==> src/rtl/riscv_pkg.sv <==
`default_nettype none
// ============================================================================
// Module  : riscv_pkg
// Purpose : Shared types and constants for the RISC-V instruction fetch path.
// Rev     : 1.0  initial release
// ============================================================================
package riscv_pkg;

  typedef enum logic [1:0] {
    IF_IDLE = 2'd0,
    IF_ADDR = 2'd1,
    IF_DATA = 2'd2,
    IF_RESP = 2'd3
  } if_fetch_state_e;

  localparam logic [1:0]  AXI_RESP_OKAY    = 2'b00;
  localparam logic [2:0]  AXI_ARPROT_INSTR = 3'b100;
  localparam logic [31:0] RV_NOP           = 32'h0000_0013;

endpackage
`default_nettype wire

==> src/rtl/riscv_if_instr_lane_sel.sv <==
`default_nettype none
// ============================================================================
// Module  : riscv_if_instr_lane_sel
// Purpose : Picks the 32-bit instruction lane out of an AXI-Lite read beat.
// Rev     : 1.0  initial release
// ============================================================================
module riscv_if_instr_lane_sel #(
  parameter int DATA_WIDTH = 64
) (
  input  logic [DATA_WIDTH-1:0] rdata,
  input  logic                  pc_bit2,
  output logic [31:0]           instr
);

  if (DATA_WIDTH == 64) begin : g_dw64
    assign instr = pc_bit2 ? rdata[63:32] : rdata[31:0];
  end else begin : g_dw32
    // A 32-bit bus carries exactly one instruction, so the PC bit is irrelevant.
    logic unused_pc_bit2;
    assign unused_pc_bit2 = pc_bit2;
    assign instr          = rdata[31:0];
  end

endmodule
`default_nettype wire

==> src/rtl/riscv_if_instr_fetch_axil.sv <==
`default_nettype none
// ============================================================================
// Module  : riscv_if_instr_fetch_axil
// Purpose : Single-outstanding AXI-Lite instruction fetcher with PC stall.
//           Optional macro RISCV_IF_FETCH_ERR_TRAP_EN reports bus errors.
// Rev     : 1.0  initial release
// ============================================================================
module riscv_if_instr_fetch_axil
  import riscv_pkg::*;
#(
  parameter int ADDR_WIDTH = 64,
  parameter int DATA_WIDTH = 64
) (
  input  logic                  clk,
  input  logic                  nreset,
  input  logic                  enable,
  input  logic [DATA_WIDTH-1:0] i_pc,
  input  logic                  i_hold,
  output logic                  o_stall,
  output logic [31:0]           o_instr,
  output logic                  o_instr_valid,
  output logic [DATA_WIDTH-1:0] o_instr_pc,
  output logic                  o_fetch_err,
  output logic [ADDR_WIDTH-1:0] m_araddr,
  output logic [2:0]            m_arprot,
  output logic                  m_arvalid,
  input  logic                  m_arready,
  input  logic [DATA_WIDTH-1:0] m_rdata,
  input  logic [1:0]            m_rresp,
  input  logic                  m_rvalid,
  output logic                  m_rready
);

  localparam int OFF_BITS = $clog2(DATA_WIDTH / 8);

  localparam logic [1:0] ST_IDLE = IF_IDLE;
  localparam logic [1:0] ST_ADDR = IF_ADDR;
  localparam logic [1:0] ST_DATA = IF_DATA;
  localparam logic [1:0] ST_RESP = IF_RESP;

  logic [1:0]            state;
  logic [DATA_WIDTH-1:0] pc_q;
  logic [ADDR_WIDTH-1:0] araddr_q;
  logic [ADDR_WIDTH-1:0] araddr_d;
  logic [31:0]           instr_q;
  logic [31:0]           lane_instr;
  logic                  err_q;
  logic                  fetch_err_d;

  // Bus-aligned address: the beat always covers the whole data word.
  assign araddr_d = {i_pc[ADDR_WIDTH-1:OFF_BITS], {OFF_BITS{1'b0}}};

  if (ADDR_WIDTH < DATA_WIDTH) begin : g_pc_hi_unused
    logic unused_pc_hi;
    assign unused_pc_hi = ^i_pc[DATA_WIDTH-1:ADDR_WIDTH];
  end

`ifdef RISCV_IF_FETCH_ERR_TRAP_EN
  assign fetch_err_d = (m_rresp != AXI_RESP_OKAY);
`else
  logic unused_rresp;
  assign unused_rresp = ^m_rresp;
  assign fetch_err_d  = 1'b0;
`endif

  riscv_if_instr_lane_sel #(
    .DATA_WIDTH (DATA_WIDTH)
  ) u_lane_sel (
    .rdata   (m_rdata),
    .pc_bit2 (pc_q[2]),
    .instr   (lane_instr)
  );

  always_ff @(posedge clk or negedge nreset) begin
    if (!nreset) begin
      state    <= ST_IDLE;
      pc_q     <= '0;
      araddr_q <= '0;
      instr_q  <= '0;
      err_q    <= 1'b0;
    end else begin
      case (state)
        ST_IDLE: begin
          if (enable) begin
            pc_q     <= i_pc;
            araddr_q <= araddr_d;
            state    <= ST_ADDR;
          end
        end
        ST_ADDR: begin
          if (m_arready) begin
            state <= ST_DATA;
          end
        end
        ST_DATA: begin
          if (m_rvalid) begin
            instr_q <= fetch_err_d ? RV_NOP : lane_instr;
            err_q   <= fetch_err_d;
            state   <= ST_RESP;
          end
        end
        ST_RESP: begin
          if (!i_hold) begin
            err_q <= 1'b0;
            state <= ST_IDLE;
          end
        end
        default: state <= ST_IDLE;
      endcase
    end
  end

  // Stall is a decode of registered state and i_hold only, never of i_pc.
  assign o_stall       = !((state == ST_RESP) && !i_hold);
  assign o_instr_valid = (state == ST_RESP);
  assign o_instr       = instr_q;
  assign o_instr_pc    = pc_q;
  assign o_fetch_err   = err_q;
  assign m_araddr      = araddr_q;
  assign m_arprot      = AXI_ARPROT_INSTR;
  assign m_arvalid     = (state == ST_ADDR);
  assign m_rready      = (state == ST_DATA);

endmodule
`default_nettype wire
==> config.mk <==
export PLATFORM = ihp-sg13g2
export DESIGN_NAME = riscv_if_instr_fetch_axil
export DESIGN_NICKNAME = d
export VERILOG_FILES = /design/src/rtl/riscv_pkg.sv /design/src/rtl/riscv_if_instr_lane_sel.sv /design/src/rtl/riscv_if_instr_fetch_axil.sv
export SDC_FILE = /design/constraint.sdc
export NUM_CORES = 1
export LEC_CHECK = 0
export BUFFER_PORTS_ARGS = -buffer_cell sg13g2_buf_2
export CAP_MARGIN = 20
export CELL_PAD_IN_SITES_DETAIL_PLACEMENT = 1
export CELL_PAD_IN_SITES_GLOBAL_PLACEMENT = 2
export CORE_UTILIZATION = 29
export CTS_BUF_LIST = sg13g2_buf_16
export CTS_CLUSTER_SIZE = 4
export DETAILED_ROUTE_END_ITERATION = 8
export GPL_TIMING_DRIVEN = 0
export PLACE_DENSITY = 0.9
export SLEW_MARGIN = 20
export SYNTH_ARGS = -nofsm -noshare
export SYNTH_HDL_FRONTEND = slang
export SYNTH_SLANG_ARGS = --single-unit
==> constraint.sdc <==
create_clock -name clk -period 1.3 [get_ports clk]
set_clock_uncertainty 0.05 [all_clocks]
set_input_delay 0.195 -clock clk [delete_from_list [all_inputs] [get_ports clk]]
set_output_delay 0.195 -clock clk [all_outputs]
set_load 0.1 [all_outputs]
==> flow_summary.toml, run 1 <==
[status]
status = "complete, but fails checks"
violations = "max-fanout violations"

[yosys]
ys_types = 19
synth_area_sq_um = 8050
synth.area.top_cells = "dfrbpq_1, mux2_1, buf_1"
synthXorXnorAreaFrac_pct = 0
synth_top_area_cell = "dfrbpq_1"
yosysTopAreaCellShare_pct = 59.6
synth_comb_area_leader = "multiplexers"
yosys.area_share.simple_pct = 0.902
synth-seq-cells = 98
synth_compound_area_share_pct = 0.225
yosys_warnings = 1
avgSynthCellArea_sq_um = 24.8
ys_seq_area_share_pct = 59.6
muxShareOfSynthArea_pct = 29.4
synthCells = 324

[global_routing]
top_usage_layer = "Metal2"
use_metal2_pct = 18.1
grt_usage_pct = 7.70
grt_pass1_wl_mm = 34.2
grtUsagemetal4_pct = 0
grt_pass1_vias = 4043
grt.overflow.total = 0
grt_antenna_before_repair = 0
grt_max_degree = 17
metal3_usage_pct = 13.2

[floorplan]
nWellTaps = 0
die-area_sq_um = 40600
rows = 43
io_pins = 304
core_sq_um = 27000
die_x_microns = 202
chipHeight_microns = 202
initial_core_util_pct = 29.8

[critical_path]
r2r_cells = 6
cp_top_family = "buffers and inverters"
cp_cell_sequence = "nor3_2, buf_4, buf_8, buf_8, buf_2, mux2_1"
required_ns = 1.35
crit_start = "state[0]$_DFFE_PN0P_"
cp_slowest_cell = "dfrbpq_1"
arrival_ns = 1.22
r2r_slack_ns = 0.13
cp_max_fo = 8
path_class = "reg2reg"
worstSetupEndpointType = "register"
cpMostUsedCell = "buf_8"
r2r-start = "state[0]$_DFFE_PN0P_"
start_kind = "register"
cp_num_cells = 6
max_stage_delay_ns = 0.24
r2r-end = "o_instr_pc[24]$_DFFE_PN0P_"
critical_path_buf_inv_count = 4

[power]
power_density_nw_per_um2 = 1950
ir_drop_mv = 17.4
leakage_nw = 979

[min_path]
hold_start = "i_pc[31]"
holdPathEnd = "o_instr_pc[31]$_DFFE_PN0P_"
hold_depth = 2
min_path_type = "in2reg"

[sta]
setup_viol = 0
fin_crit_ns = 1.17
drv_fanout = 1
worst_pin_slew_ns = 0.244
slew_headroom_pct = 90.3
hold_viol = 0
rsz0062_at_grt = "false"
fmax_mhz = 851
report.final.slew_viol_count = 0
whs_ns = 0.113
period_share_pct = 90.4

[clock_network]
clkTransAtPathRegs_ns = 0.03
cts_num_sinks = 98
cts_root_buf = "buf_16"
cts_max_level = 4
cts_tree = "built"
insertion_delay_ns = 0.22
clock_path_buffers = 2
numCtsBuffers = 17

[routing]
avgRoutedWirePerCell_microns = 34.5
wl_mm = 23.7
ant_nets = 0
vias = 3534
drtPass1Iterations = 4
drc = 0
viasPerCell = 5.15
dr.first_iter.drc_count = 106

[layout]
layout-drive-gt1-share_pct = 49.9
multi_input_area_sq_um = 2460
synthToLayoutAreaGrowth_pct = 47.7
fin_nets = 810
fillers = 1819
final_cell_mix = "buf_2, mux2_1, dfrbpq_1"
finish.utilization_pct = 44.0
antenna-diode-count = 0
stdcell_count = 686
final_area_sq_um = 11900
final_common_cell = "buf_2"
register_area_sq_um = 4800

[placement]
port_buffers = 294
dp_hpwl_mm = 19.9
dp.cells = 653
routabilityCongestion = 0.617
placed_cell_area_sq_um = 11000

[run]
cap_violations = 0
[kinds of logic (layout without fill, tap and decap cells)]
| kind of cell | after synthesis | after routing |
|---|---|---|
| other | 2 | 7 |
| flip-flops | 98 | 98 |
| AO/OA/AOI/OAI | 2 | 2 |
| multiplexers | 129 | 129 |
| AND/OR/NAND/NOR | 7 | 7 |
| buffers and inverters | 86 | 443 |
[area by class of cell]
cell class                 count  share of cell area [%]
sequential                    98                    40.4
timing repair buffer         326                    24.8
multi-input combinational    138                    20.7
clock buffer                  17                    6.49
buffer                        83                    6.42
clock inverter                14                   0.641
tie                            7                   0.427
inverter                       3                   0.137
[worst max-delay path by stage]
stage               slack [ns]                    endpoint
global placement         -0.42  o_instr_pc[31]$_DFFE_PN0P_
finish                    0.13  o_instr_pc[24]$_DFFE_PN0P_
detailed placement       -0.33  o_instr_pc[55]$_DFFE_PN0P_
global route              0.01   o_instr_pc[9]$_DFFE_PN0P_
CTS                       0.02  o_instr_pc[19]$_DFFE_PN0P_
floorplan               -0.003      o_instr[0]$_DFFE_PN0P_
[report_power, final]
part	internal (mW)	total [mW]	switching (mW)
Combinational	3.25	13.5	10.3
Sequential	6.18	6.86	0.677
Clock	1.92	2.85	0.931
Total	11.4	23.2	11.9
[routing by layer]
metal   vias to the layer above  routed length, microns  share of wire, %
Metal1                     1837                       -                 -
Metal2                     1691                   12200                51
Metal3                        6                   11400                48
Metal4                        0                      54              0.23
Metal5                        -                       0                 0
[registers in the layout, summed over array words and instances (netlist names)]
signal / cells
state: 2
o_instr_pc: 64
o_instr: 32
[cells in the mapped netlist]
library cell	n
mux2_1	126
dfrbpq_1	98
buf_1	69
buf_8	9
buf_2	4
inv_1	3
mux2_2	2
o21ai_1	2
and2_1	1
buf_4	1
mux4_1	1
nand2_1	1
nand2_2	1
nand2b_1	1
nor2_1	1
nor2b_2	1
nor3_2	1
tiehi	1
tielo	1
[worst register-to-register path: stages (launching register included)]
cell and delay [ns]:
dfrbpq_1 0.24, nor3_2 0.11, buf_4 0.13, buf_8 0.10, buf_8 0.08, buf_2 0.14, mux2_1 0.19
[stage by stage]
step / setup slack (ns) / TNS (ns) / total power, mW
2_1_floorplan: -0.00296 / -0.0888 / 17.6
3_3_place_gp: -0.419 / -37.72 / 20.1
3_5_place_dp: -0.328 / -15.43 / 20.4
4_1_cts: 0.0181 / 0 / 23.3
5_1_grt: 0.00995 / 0 / 23.9
6_report: 0.125 / 0 / 23.2
[timing repair]
item / CTS / global route
setup buffers: 0 / 2
setup endpoints to repair: 60 / 60
cloned: 0 / 0
pin swaps: 0 / 1
resized for setup: 8 / 4
hold buffers: 0 / 0
No activity file was read; power rests on OpenSTA's default activity.
==> run 2: changes to the inputs <==
--- a/config.mk
+++ b/config.mk
@@ -10,7 +10,7 @@
 export CELL_PAD_IN_SITES_DETAIL_PLACEMENT = 1
 export CELL_PAD_IN_SITES_GLOBAL_PLACEMENT = 2
 export CORE_UTILIZATION = 29
-export CTS_BUF_LIST = sg13g2_buf_16
+export CTS_BUF_LIST = sg13g2_buf_8 sg13g2_buf_16
 export CTS_CLUSTER_SIZE = 4
 export DETAILED_ROUTE_END_ITERATION = 8
 export GPL_TIMING_DRIVEN = 0
==> run 2 against run 1 <==
  * The run still ends with max-fanout violations unresolved
  * Total power barely moved
  * Sequential share of layout area fell by 0.60 points
  * Critical path type is now reg2out
  * Combinational power barely moved
  * Critical path depth fell by 4
  * Hold slack got worse by 0.081 ns
  * Sequential power barely moved
  * Maximum frequency fell by 0.64%
==> flow_summary.toml, run 2 (synthesis results as in run 1) <==
[status]
status = "complete, but fails checks"
violations = "max-fanout violations"

[floorplan]
initial_core_util_pct = 29.8
chipHeight_microns = 202
die-area_sq_um = 40600
core_sq_um = 27000
die_x_microns = 202
io_pins = 304
rows = 43
nWellTaps = 0

[sta]
hold_viol = 0
worst_pin_slew_ns = 0.244
fin_crit_ns = 1.18
period_share_pct = 91.0
setup_viol = 0
rsz0062_at_grt = "false"
report.final.slew_viol_count = 0
fmax_mhz = 846
fin_setup_tns_ns = 0
drv_fanout = 1
slew_headroom_pct = 90.3
whs_ns = 0.0323

[routing]
drtPass1Iterations = 4
drc = 0
vias = 3612
ant_nets = 0
viasPerCell = 5.17
wl_mm = 24.0
dr.first_iter.drc_count = 145
avgRoutedWirePerCell_microns = 34.4

[global_routing]
grt_usage_pct = 7.71
grt.overflow.total = 0
grt_pass1_vias = 4043
grt_antenna_before_repair = 0
grt_pass1_wl_mm = 34.2
grt_max_degree = 17

[critical_path]
max_stage_delay_ns = 0.26
r2r-start = "state[0]$_DFFE_PN0P_"
required_ns = 1.05
cp_max_fo = 6
path_class = "reg2out"
critical_path_buf_inv_count = 1
cp_slowest_cell = "dfrbpq_1"
cp_cell_sequence = "and2_2, buf_2"
worstSetupEndpointType = "output port"
r2r_slack_ns = 0.12
crit_start = "state[0]$_DFFE_PN0P_"
cp_top_family = "flip-flops"
start_kind = "register"
arrival_ns = 0.94

[power]
ir_drop_mv = 14.0
power_density_nw_per_um2 = 1930
power.internal_mw = 11.3
switching_share_pct = 51.2
leakage_nw = 968
power_frac_seq_pct = 29.6
power_switching_mw = 11.9
clockPowerShare_pct = 12.1
pwr-share-comb_pct = 58.4

[clock_network]
clkTransAtPathRegs_ns = 0.03
cts_max_level = 4
insertion_delay_ns = 0.31
cts_num_sinks = 98
cts_root_buf = "buf_8"
numCtsBuffers = 17
cts_tree = "built"
clock_path_buffers = 2

[min_path]
hold_start = "i_pc[56]"
min_path_type = "in2reg"

[layout]
antenna-diode-count = 0
final_common_cell = "buf_2"
final_cell_mix = "buf_2, mux2_1, dfrbpq_1"
layout-drive-gt1-share_pct = 49.0
stdcell_count = 698
synthToLayoutAreaGrowth_pct = 49.9
largest_reg_flops = 64
fin_nets = 822

[placement]
dp.cells = 653
port_buffers = 294
dp_hpwl_mm = 19.9
routabilityCongestion = 0.617

[run]
cap_violations = 0
-- run 2: changes by cell type in the layout (fill, tap and decap cells not counted), sizes merged --
cell and delta:
dlygate4sd3 +12
-- run 2: through the flow --
stage	setup slack, ns	area (sq um)	util [%]	power, mW
floorplan	-0.00296	8090	-	17.6
global placement	-0.419	10800	39.9	20.1
detailed placement	-0.328	11000	40.7	20.4
CTS	0.0181	11800	43.8	23.3
global route	0.0125	12100	44.7	23.9
finish	0.118	12100	44.7	23.2
-- run 2: repair_timing --
action / CTS / global route
endpoints found under the hold margin: 0 / 12
pin swaps: 0 / 1
gates resized for setup: 8 / 5
setup buffers: 0 / 2
hold buffers: 0 / 12
setup endpoints to repair: 60 / 60
gates cloned: 0 / 0
-- run 2: cell type report --
cell class	count	area [sq um]
Buffer	83	764
Tie cell	7	50.8
Clock inverter	14	76.2
Multi-Input combinational cell	138	2460
Timing Repair Buffer	338	3150
Sequential cell	98	4800
Clock buffer	17	749
Fill cell	1818	14900
Inverter	3	16.3
-- run 2: power groups by stage --
stage	logic [mW]	clock network [mW]	registers, mW
floorplan	5.85	0	11.7
global placement	13.3	0	6.85
detailed placement	13.5	0	6.89
CTS	13.5	2.86	6.89
global route	13.9	2.98	7.02
finish	13.6	2.81	6.87
-- run 2: path summary, 6_finish.rpt --
check	end	depth (start not counted)
hold / removal	o_instr_pc[56]$_DFFE_PN0P_	2
min in group asynchronous	o_instr[8]$_DFFE_PN0P_	2
max in group asynchronous	o_instr_pc[14]$_DFFE_PN0P_	5
hold reg to reg	o_instr[31]$_DFFE_PN0P_	1
setup / recovery	o_instr_valid	2
setup reg to reg	o_instr_pc[24]$_DFFE_PN0P_	6
-- run 2: worst register-to-register path: cells and delay by family (launching register included) --
| family | cells | stage delay (ns) |
|---|---|---|
| DFF | 1 | 0.24 |
| buffers and inverters | 4 | 0.45 |
| and+or+nand+nor | 1 | 0.11 |
| muxes | 1 | 0.19 |
-- run 2: metal layers --
metal / vias up / share of wire, % / track usage [%] / wire length [microns]
Metal1: 1864 / - / - / -
Metal2: 1738 / 52 / 18.1 / 12500
Metal3: 10 / 48 / 13.2 / 11500
Metal4: 0 / 0.33 / 0 / 79
Metal5: - / 0 / 0 / 0
==> run 3: changes to the inputs <==
--- a/config.mk
+++ b/config.mk
@@ -5,16 +5,17 @@
 export SDC_FILE = /design/constraint.sdc
 export NUM_CORES = 1
 export LEC_CHECK = 0
+export ABC_AREA = 1
 export BUFFER_PORTS_ARGS = -buffer_cell sg13g2_buf_2
 export CAP_MARGIN = 20
 export CELL_PAD_IN_SITES_DETAIL_PLACEMENT = 1
 export CELL_PAD_IN_SITES_GLOBAL_PLACEMENT = 2
-export CORE_UTILIZATION = 29
+export CORE_UTILIZATION = 28
 export CTS_BUF_LIST = sg13g2_buf_8 sg13g2_buf_16
 export CTS_CLUSTER_SIZE = 4
 export DETAILED_ROUTE_END_ITERATION = 8
 export GPL_TIMING_DRIVEN = 0
-export PLACE_DENSITY = 0.9
+export PLACE_DENSITY = 0.89
 export SLEW_MARGIN = 20
 export SYNTH_ARGS = -nofsm -noshare
 export SYNTH_HDL_FRONTEND = slang
==> run 3 against run 2 <==
  * The run still ends with max-fanout violations unresolved
  * First-iteration DRC count grew 21%
  * Non-clock buffer count grew 7
  * Count of clock-buffer cells in the layout is the same
  * Via count grew 8.2%
  * Cell count grew 11%
  * Clock power is essentially flat
  * Combinational power is essentially flat
==> flow_summary.toml, run 3 <==
[critical_path]
cp_max_fo = 8
required_ns = 1.43
worstSetupEndpointType = "register"
cp_slowest_cell = "dfrbpq_2"
max_stage_delay_ns = 0.22
start_kind = "register"
cp_num_cells = 7
r2r_cells = 7
critical_path_buf_inv_count = 5
crit_start = "state[0]$_DFFE_PN0P_"
arrival_ns = 1.35
cpMostUsedCell = "buf_8"
cp_cell_sequence = "inv_4, nand3_1, buf_8, buf_8, buf_16, buf_1, mux2_1"
path_class = "reg2reg"
crit_end = "o_instr_pc[26]$_DFFE_PN0P_"
cp_top_family = "buffers and inverters"
r2r_slack_ns = 0.08
r2r-start = "state[0]$_DFFE_PN0P_"
r2r-end = "o_instr_pc[26]$_DFFE_PN0P_"

[yosys]
synth_flop_cell = "dfrbpq_1"
synth-seq-cells = 98
synthCells = 404
yosysTopAreaCellShare_pct = 57.9
synth.area.top_cells = "dfrbpq_1, mux2_1, buf_1"
ys_types = 21
ys_seq_area_share_pct = 57.9
avgSynthCellArea_sq_um = 20.5
synth_area_sq_um = 8290
yosys_warnings = 1
yosysMostFrequentCell = "dfrbpq_1"
synth_top_area_cell = "dfrbpq_1"
synth_commonest_cells = "dfrbpq_1, buf_1, mux2_1"

[clock_network]
clkTransAtPathRegs_ns = 0.03
cts_root_buf = "buf_8"
cts_num_sinks = 98
cts_setup_buffers = 0
clock_path_buffers = 2
cts_max_level = 4
insertion_delay_ns = 0.30
cts_tree = "built"
numCtsBuffers = 17

[routing]
drc = 0
viasPerCell = 5.02
avgRoutedWirePerCell_microns = 31.5
drtPass1Iterations = 4
ant_nets = 0
dr.first_iter.drc_count = 175
wl_mm = 24.5
vias = 3908

[floorplan]
initial_core_util_pct = 28.4
rows = 45
io_pins = 304
chipHeight_microns = 207
core_sq_um = 29100
die-area_sq_um = 42900
die_x_microns = 207
nWellTaps = 0

[layout]
largest_reg_flops = 64
layout-drive-gt1-share_pct = 45.5
finish.utilization_pct = 42.0
final_common_cell = "buf_2"
final_cell_mix = "buf_2, buf_1, dfrbpq_1"
synthToLayoutAreaGrowth_pct = 47.7
final_area_sq_um = 12200
fillers = 2061
antenna-diode-count = 0
fin_nets = 902

[sta]
post-route-worst-setup-slack_ns = 0.0842
fin_crit_ns = 1.22
fmax_mhz = 823
whs_ns = 0.0361
rsz0062_at_grt = "false"
period_share_pct = 93.5
setup_viol = 0
slew_headroom_pct = 90.2
hold_viol = 0
worst_pin_slew_ns = 0.246
drv_fanout = 1
report.final.slew_viol_count = 0

[min_path]
min_path_type = "in2reg"
hold_depth = 2

[power]
finalPower_mw = 23.1
power_density_nw_per_um2 = 1880
ir_drop_mv = 28.6
leakage_nw = 1080

[status]
status = "complete, but fails checks"
violations = "max-fanout violations"

[placement]
dp_hpwl_mm = 20.7
port_buffers = 294
routabilityCongestion = 0.603
place_ws_ns = -0.485
placed_cell_area_sq_um = 11300

[global_routing]
grt_usage_pct = 7.43
grt_pass1_wl_mm = 34.7
grt.overflow.total = 0
grt_pass1_vias = 4394
grt_antenna_before_repair = 0
grt_max_degree = 17

[run]
cap_violations = 0
run 3: cell types whose count changed in the layout (fill, tap and decap cells not counted), sizes merged, moves of 14 or more:
cell / delta
o21ai: +31
buf: +14
nand2b: +32
mux2: -64
a21oi: +32
nor2: +36
run 3: worst min-delay path by stage:
stage                                 startpoint                          to  slack, ns
after floorplan                           nreset      o_instr[0]$_DFFE_PN0P_       0.24
after global placement    o_instr[8]$_DFFE_PN0P_      o_instr[8]$_DFFE_PN0P_       0.24
after detailed placement  o_instr[4]$_DFFE_PN0P_      o_instr[4]$_DFFE_PN0P_       0.24
after CTS                               i_pc[48]  o_instr_pc[48]$_DFFE_PN0P_       0.01
after global routing                    i_pc[34]  o_instr_pc[34]$_DFFE_PN0P_     0.0007
final                                   i_pc[27]  o_instr_pc[27]$_DFFE_PN0P_       0.04
run 3: metal layers:
| metal | share of wire, % | wire length, microns | global-route usage, % |
|---|---|---|---|
| Metal3 | 47 | 11500 | 12.7 |
| Metal4 | 0.43 | 105 | 0 |
| Metal5 | 0 | 0 | 0 |
| Metal2 | 53 | 12900 | 17.5 |
run 3: cell type report:
class,instances,area [sq um],share of cell area [%]
Inverter,4,38.1,0.311
Sequential cell,98,4800,39.2
Tie cell,7,50.8,0.415
Timing Repair Buffer,338,3080,25.1
Buffer,90,1020,8.33
Multi-Input combinational cell,210,2430,19.8
Clock buffer,17,749,6.12
Clock inverter,14,76.2,0.622
run 3: repair_timing:
item,4_1_cts,5_1_grt
hold endpoints to repair,0,5
gates resized for setup,12,7
endpoints found under the setup margin,89,30
hold buffers,0,5
run 3: kinds of logic after synthesis:
logic type / count (synthesis) / share of synthesized area, %
mux: 64 / 14.1
other cells: 2 / 0.175
buf+inv: 94 / 12.7
simple gates: 81 / 8.01
flops: 98 / 57.9
compound gates: 65 / 7.11
run 3: power breakdown:
group	internal [mW]	total, mW	switching [mW]
clock network	1.87	2.82	0.943
logic	3.09	13.5	10.4
registers	6.11	6.78	0.667
total	11.1	23.1	12.0
run 3: stage by stage:
step | TNS (ns) | std cells
after detailed placement | -29.81 | 742
after CTS | 0 | 773
final | 0 | 778
after global placement | -41.88 | 703
after floorplan | 0 | 409
after global routing | 0 | 778
